$ cat config.mk
export PLATFORM = ihp-sg13g2
export DESIGN_NAME = reg_write_arbiter
export DESIGN_NICKNAME = d
export VERILOG_FILES = /design/src/rtl/reg_write_arbiter.sv
export SDC_FILE = /design/constraint.sdc
export NUM_CORES = 1
export LEC_CHECK = 0
export BUFFER_PORTS_ARGS = -buffer_cell sg13g2_buf_1
export CAP_MARGIN = 25
export CORE_MARGIN = 24
export CORE_UTILIZATION = 30
export CTS_BUF_LIST = sg13g2_buf_16
export DETAILED_ROUTE_END_ITERATION = 10
export GPL_TIMING_DRIVEN = 0
export PLACE_DENSITY_LB_ADDON = 0.15
export SYNTH_ARGS = -nofsm -noshare
export SYNTH_HDL_FRONTEND = slang
export SYNTH_SLANG_ARGS = --single-unit
$ cat constraint.sdc
create_clock -name clk -period 3.17 [get_ports clk]
set_clock_uncertainty 0.05 [all_clocks]
set_input_delay 0.317 -clock clk [delete_from_list [all_inputs] [get_ports clk]]
set_output_delay 0.317 -clock clk [all_outputs]
set_load 0.005 [all_outputs]
$ cat src/rtl/reg_write_arbiter.sv
`default_nettype none
// ============================================================================
//  Module      : reg_write_arbiter
//  Description : Round-robin arbiter sharing one N-bit register among M
//                requesters. It grants at most one requester per cycle and
//                loads that requester's data on the next rising edge. It also
//                records which requester made the last write.
//  Revision    : 1.0 - initial release
// ============================================================================
module reg_write_arbiter #(
  parameter int N    = 8,
  parameter int M    = 4,
  parameter int ID_W = $clog2(M)
) (
  input  logic              clk,
  input  logic              n_reset,
  input  logic [M-1:0]      req,
  input  logic [M*N-1:0]    wdata,
  output logic [M-1:0]      grant,
  output logic [N-1:0]      q,
  output logic              q_valid,
  output logic [ID_W-1:0]   last_id
);

  // Round-robin pointer: the requester that currently has the highest priority.
  // It always stays below M, including when M is not a power of two.
  logic [ID_W-1:0] r_ptr;

  // Index of the granted requester. It is only meaningful when w_any is high.
  logic [ID_W-1:0] w_gidx;
  logic            w_any;

  // Scan the requesters from ptr upward, wrapping modulo M.
  // The first active request wins. Reset forces the grant low.
  always_comb begin : p_grant
    int              idx;
    logic [ID_W-1:0] idx_w;
    grant  = '0;
    w_gidx = '0;
    w_any  = 1'b0;
    idx    = 0;
    idx_w  = '0;
    for (int off = 0; off < M; off++) begin
      idx = int'(r_ptr) + off;
      if (idx >= M) idx = idx - M;
      idx_w = ID_W'(idx);
      if (!w_any && req[idx_w]) begin
        w_any         = 1'b1;
        w_gidx        = idx_w;
        grant[idx_w]  = 1'b1;
      end
    end
    if (!n_reset) begin
      grant = '0;
      w_any = 1'b0;
    end
  end

  // Capture the granted requester's data and advance the pointer past it.
  // On an idle cycle, everything holds.
  always_ff @(posedge clk or negedge n_reset) begin
    if (!n_reset) begin
      q       <= '0;
      q_valid <= 1'b0;
      last_id <= '0;
      r_ptr   <= '0;
    end else if (w_any) begin
      q       <= wdata[w_gidx*N +: N];
      q_valid <= 1'b1;
      last_id <= w_gidx;
      // The wrap happens at M rather than at 2^ID_W.
      if (w_gidx == ID_W'(M - 1)) r_ptr <= '0;
      else                        r_ptr <= w_gidx + ID_W'(1);
    end
  end

endmodule
`default_nettype wire
==> results.rst <==
.. list-table::
   :header-rows: 1

   * - Metric
     - Value
   * - Status
     - complete, no violations
   * - CTS Root Buffer Type
     - sg13g2_buf_16
   * - Library cells used by synthesis
     - 25
   * - Area growth syn-to-layout
     - 33.7%
   * - Number of register bits inferred by synthesis
     - 13
   * - CP required
     - 2.80 ns
   * - Port Buffers
     - 52
   * - Highest clock rate
     - 458 MHz
   * - Crit path max fanout
     - 8
   * - Global-route track usage on Metal3
     - 0.0629
   * - Global-route wire length before repair
     - 6960 um
   * - Metal4 routing resource usage after global routing
     - 0
   * - Number of global-route vias before repair
     - 1018
   * - N_diodes
     - 0
   * - Total Neg Setup Slack
     - 0 ns
   * - Number of tap instances
     - 0
   * - Final #Nets
     - 206
   * - Busiest metal layer after global routing
     - Metal2
   * - Data arrival time of the critical path
     - 1.82 ns
   * - Hold path depth
     - 1
   * - Total number of yosys warnings
     - 1
   * - Placed Instance Area
     - 2150 um^2
   * - Largest net degree at the start of global routing
     - 9
   * - Total standard cell area after synthesis
     - 1710 um^2
   * - Worst setup SP type
     - register
   * - Overall Global Routing Usage
     - 0.0413
   * - Maximum root-to-sink buffer count
     - 2
   * - Vias per Instance
     - 5.40
   * - Slew at the pin with the worst max-slew slack
     - 0.309 ns
   * - ANT nets after route
     - 0
   * - Final setup violation count
     - 0
   * - Number of max-fanout violations in the final report
     - 0
   * - Clock Latency Late Sink
     - 0.12 ns
   * - Slack of the critical path
     - 0.985 ns
   * - Detailed-route wire length per cell
     - 26.8 um
   * - Pleak
     - 208 nW
   * - Crit share post-route
     - 0.689
   * - Total CTS buffers
     - 3
   * - Clock tree from TritonCTS
     - built
   * - First drt pass iteration count
     - 4
   * - Share of post-route cells with drive strength above 1
     - 0.144
   * - Metal2 track demand over resource
     - 0.108
   * - Share of synthesized area occupied by flip-flops and latches
     - 0.371
   * - Routability Congestion
     - 0.532
   * - Antenna violations before repair
     - 0
   * - Clk slew on worst S/H paths
     - 0.02 ns
   * - Via count
     - 901
   * - GRT Residual Overflow
     - 0
   * - Standard-cell rows
     - 19
   * - Hold Crit Class
     - register to register
   * - Dpl hpwl
     - 3880 um
   * - Design Power
     - 0.647 mW
   * - Max-slew violation total from the final report
     - 0
   * - Width of the die
     - 124 um
   * - Die height
     - 124 um
   * - Placeable core region
     - 5410 um^2
   * - Wire length after detailed routing
     - 4480 um
   * - Synthesized netlist net count
     - 141
   * - Post-Place Worst Slack
     - 1.01 ns
   * - Remaining max-slew budget at the tightest pin
     - 0.877
   * - Number of primary I/O pins
     - 53
   * - Hold Fails Final Rpt
     - 0
   * - Worst Reg-to-Reg Cells
     - 12
   * - Number of remaining DRC errors
     - 0
   * - Number of maximum-capacitance constraint violations
     - 0
   * - Critical path type
     - register to primary output
   * - Starting density of the core
     - 0.317
   * - CTS sink count
     - 13
   * - Peak supply drop
     - 2070 uV
   * - DRC marker count from the first detailed-route iteration
     - 67
   * - Area of the die
     - 15300 um^2
   * - Instance count of the mapped netlist
     - 103
   * - Design area
     - 2290 um^2
   * - Post-Synthesis Mean Instance Area
     - 16.6 um^2
   * - H-tree depth
     - 1
   * - Power per Cell Area
     - 282 nW/um^2
   * - Number of instances resized during post-cts repair
     - 0
   * - Post-CTS setup repair buffer count
     - 0
   * - RSZ-0062 raised after global routing
     - no
   * - Cts-stage hold buffer count
     - 0
   * - Time the worst path needs with I/O delays and setup
     - 2.18 ns
   * - Nature of the critical path endpoint
     - primary output
sequential cells by signal (all words and copies together) (netlist names):
register / count
last_id: 2
q: 8
q_valid: 1
r_ptr: 2
critical path, stage by stage, from the launching register on:
cell             delay (ns)
sg13g2_dfrbpq_1        0.19
sg13g2_buf_8           0.09
sg13g2_buf_1           0.14
sg13g2_nand2_2         0.07
sg13g2_nand2_1         0.06
sg13g2_a221oi_1        0.20
sg13g2_buf_8           0.13
sg13g2_buf_1           0.26
sg13g2_buf_16          0.15
sg13g2_buf_1           0.19
sg13g2_and2_1          0.13
sg13g2_buf_1           0.08
cell usage after synthesis:
cell,number,area share
sg13g2_inv_1,6,0.019
sg13g2_nand2_1,2,0.0085
sg13g2_a21oi_1,8,0.042
sg13g2_o21ai_1,10,0.053
sg13g2_and2_1,3,0.016
sg13g2_buf_1,1,0.0042
sg13g2_a22oi_1,5,0.032
sg13g2_and3_1,1,0.0074
sg13g2_nor4_1,1,0.0063
sg13g2_inv_4,2,0.013
sg13g2_a221oi_1,1,0.0085
sg13g2_a21o_1,2,0.015
sg13g2_buf_8,2,0.028
sg13g2_mux2_1,8,0.085
sg13g2_nand3_1,2,0.011
sg13g2_dfrbpq_1,13,0.37
sg13g2_nor3_2,3,0.029
sg13g2_nand2_2,1,0.0063
sg13g2_nor2_2,1,0.0063
sg13g2_nor2b_1,7,0.037
sg13g2_buf_2,1,0.0053
sg13g2_nor2_1,8,0.034
sg13g2_nand2b_1,4,0.021
sg13g2_buf_16,1,0.026
sg13g2_mux2_2,10,0.12
report_power, final:
group,total [mW],switching (mW),internal (mW)
registers,0.281,0.0138,0.267
logic,0.180,0.0771,0.102
clock network,0.187,0.0479,0.139
final cells by class:
cell class | instances | area, um^2
Fill cell | 350 | 3120
Inverter | 8 | 54.4
Sequential cell | 13 | 637
Clock buffer | 3 | 136
Multi-Input combinational cell | 77 | 914
Timing Repair Buffer | 60 | 435
Buffer | 5 | 109
Clock inverter | 1 | 5.44
worst paths after layout:
kind,from,to,slack [ns]
min in group asynchronous,n_reset,q[7]$_DFFE_PN0P_,0.48
worst max-delay path,r_ptr[1]$_DFFE_PN0P_,grant[3],0.99
worst min-delay path,q_valid$_DFFE_PN0P_,q_valid$_DFFE_PN0P_,0.23
worst max register to register,r_ptr[1]$_DFFE_PN0P_,q[7]$_DFFE_PN0P_,1.15
worst min register to register,q_valid$_DFFE_PN0P_,q_valid$_DFFE_PN0P_,0.23
max in group asynchronous,n_reset,r_ptr[0]$_DFFE_PN0P_,2.28
through the flow:
stage / hold WS (ns) / cells / utilization
finish: 0.230 / 167 / 0.423
global route: 0.246 / 167 / 0.423
CTS: 0.239 / 167 / 0.423
detailed placement: 0.231 / 163 / 0.397
global placement: 0.220 / 155 / 0.387
floorplan: 0.221 / 103 / -
cells in the final DEF (no fill, tap or decap):
| cell | count |
|---|---|
| sg13g2_a21o_1 | 2 |
| sg13g2_a21oi_1 | 8 |
| sg13g2_a221oi_1 | 1 |
| sg13g2_a22oi_1 | 5 |
| sg13g2_and2_1 | 3 |
| sg13g2_and3_1 | 1 |
| sg13g2_buf_1 | 61 |
| sg13g2_buf_16 | 4 |
| sg13g2_buf_2 | 1 |
| sg13g2_buf_8 | 2 |
| sg13g2_dfrbpq_1 | 13 |
| sg13g2_inv_1 | 7 |
| sg13g2_inv_4 | 2 |
| sg13g2_mux2_1 | 8 |
| sg13g2_mux2_2 | 10 |
| sg13g2_nand2_1 | 2 |
| sg13g2_nand2_2 | 1 |
| sg13g2_nand2b_1 | 4 |
| sg13g2_nand3_1 | 2 |
| sg13g2_nor2_1 | 8 |
| sg13g2_nor2_2 | 1 |
| sg13g2_nor2b_1 | 7 |
| sg13g2_nor3_2 | 3 |
| sg13g2_nor4_1 | 1 |
| sg13g2_o21ai_1 | 10 |
metal layers:
metal | routed length [um] | up-vias
Metal2 | 2640 | 391
Metal3 | 1820 | 8
Metal4 | 22 | 0
Metal1 | - | 502
Metal5 | 0 | -
logic make-up (layout without fill, tap and decap cells):
logic type,Yosys count,after routing,share of synthesized area
compound gates,26,26,0.150
flops,13,13,0.371
simple gates,33,33,0.182
buf+inv,13,77,0.0952
mux,18,18,0.201
No activity file was read; power rests on OpenSTA's default activity.
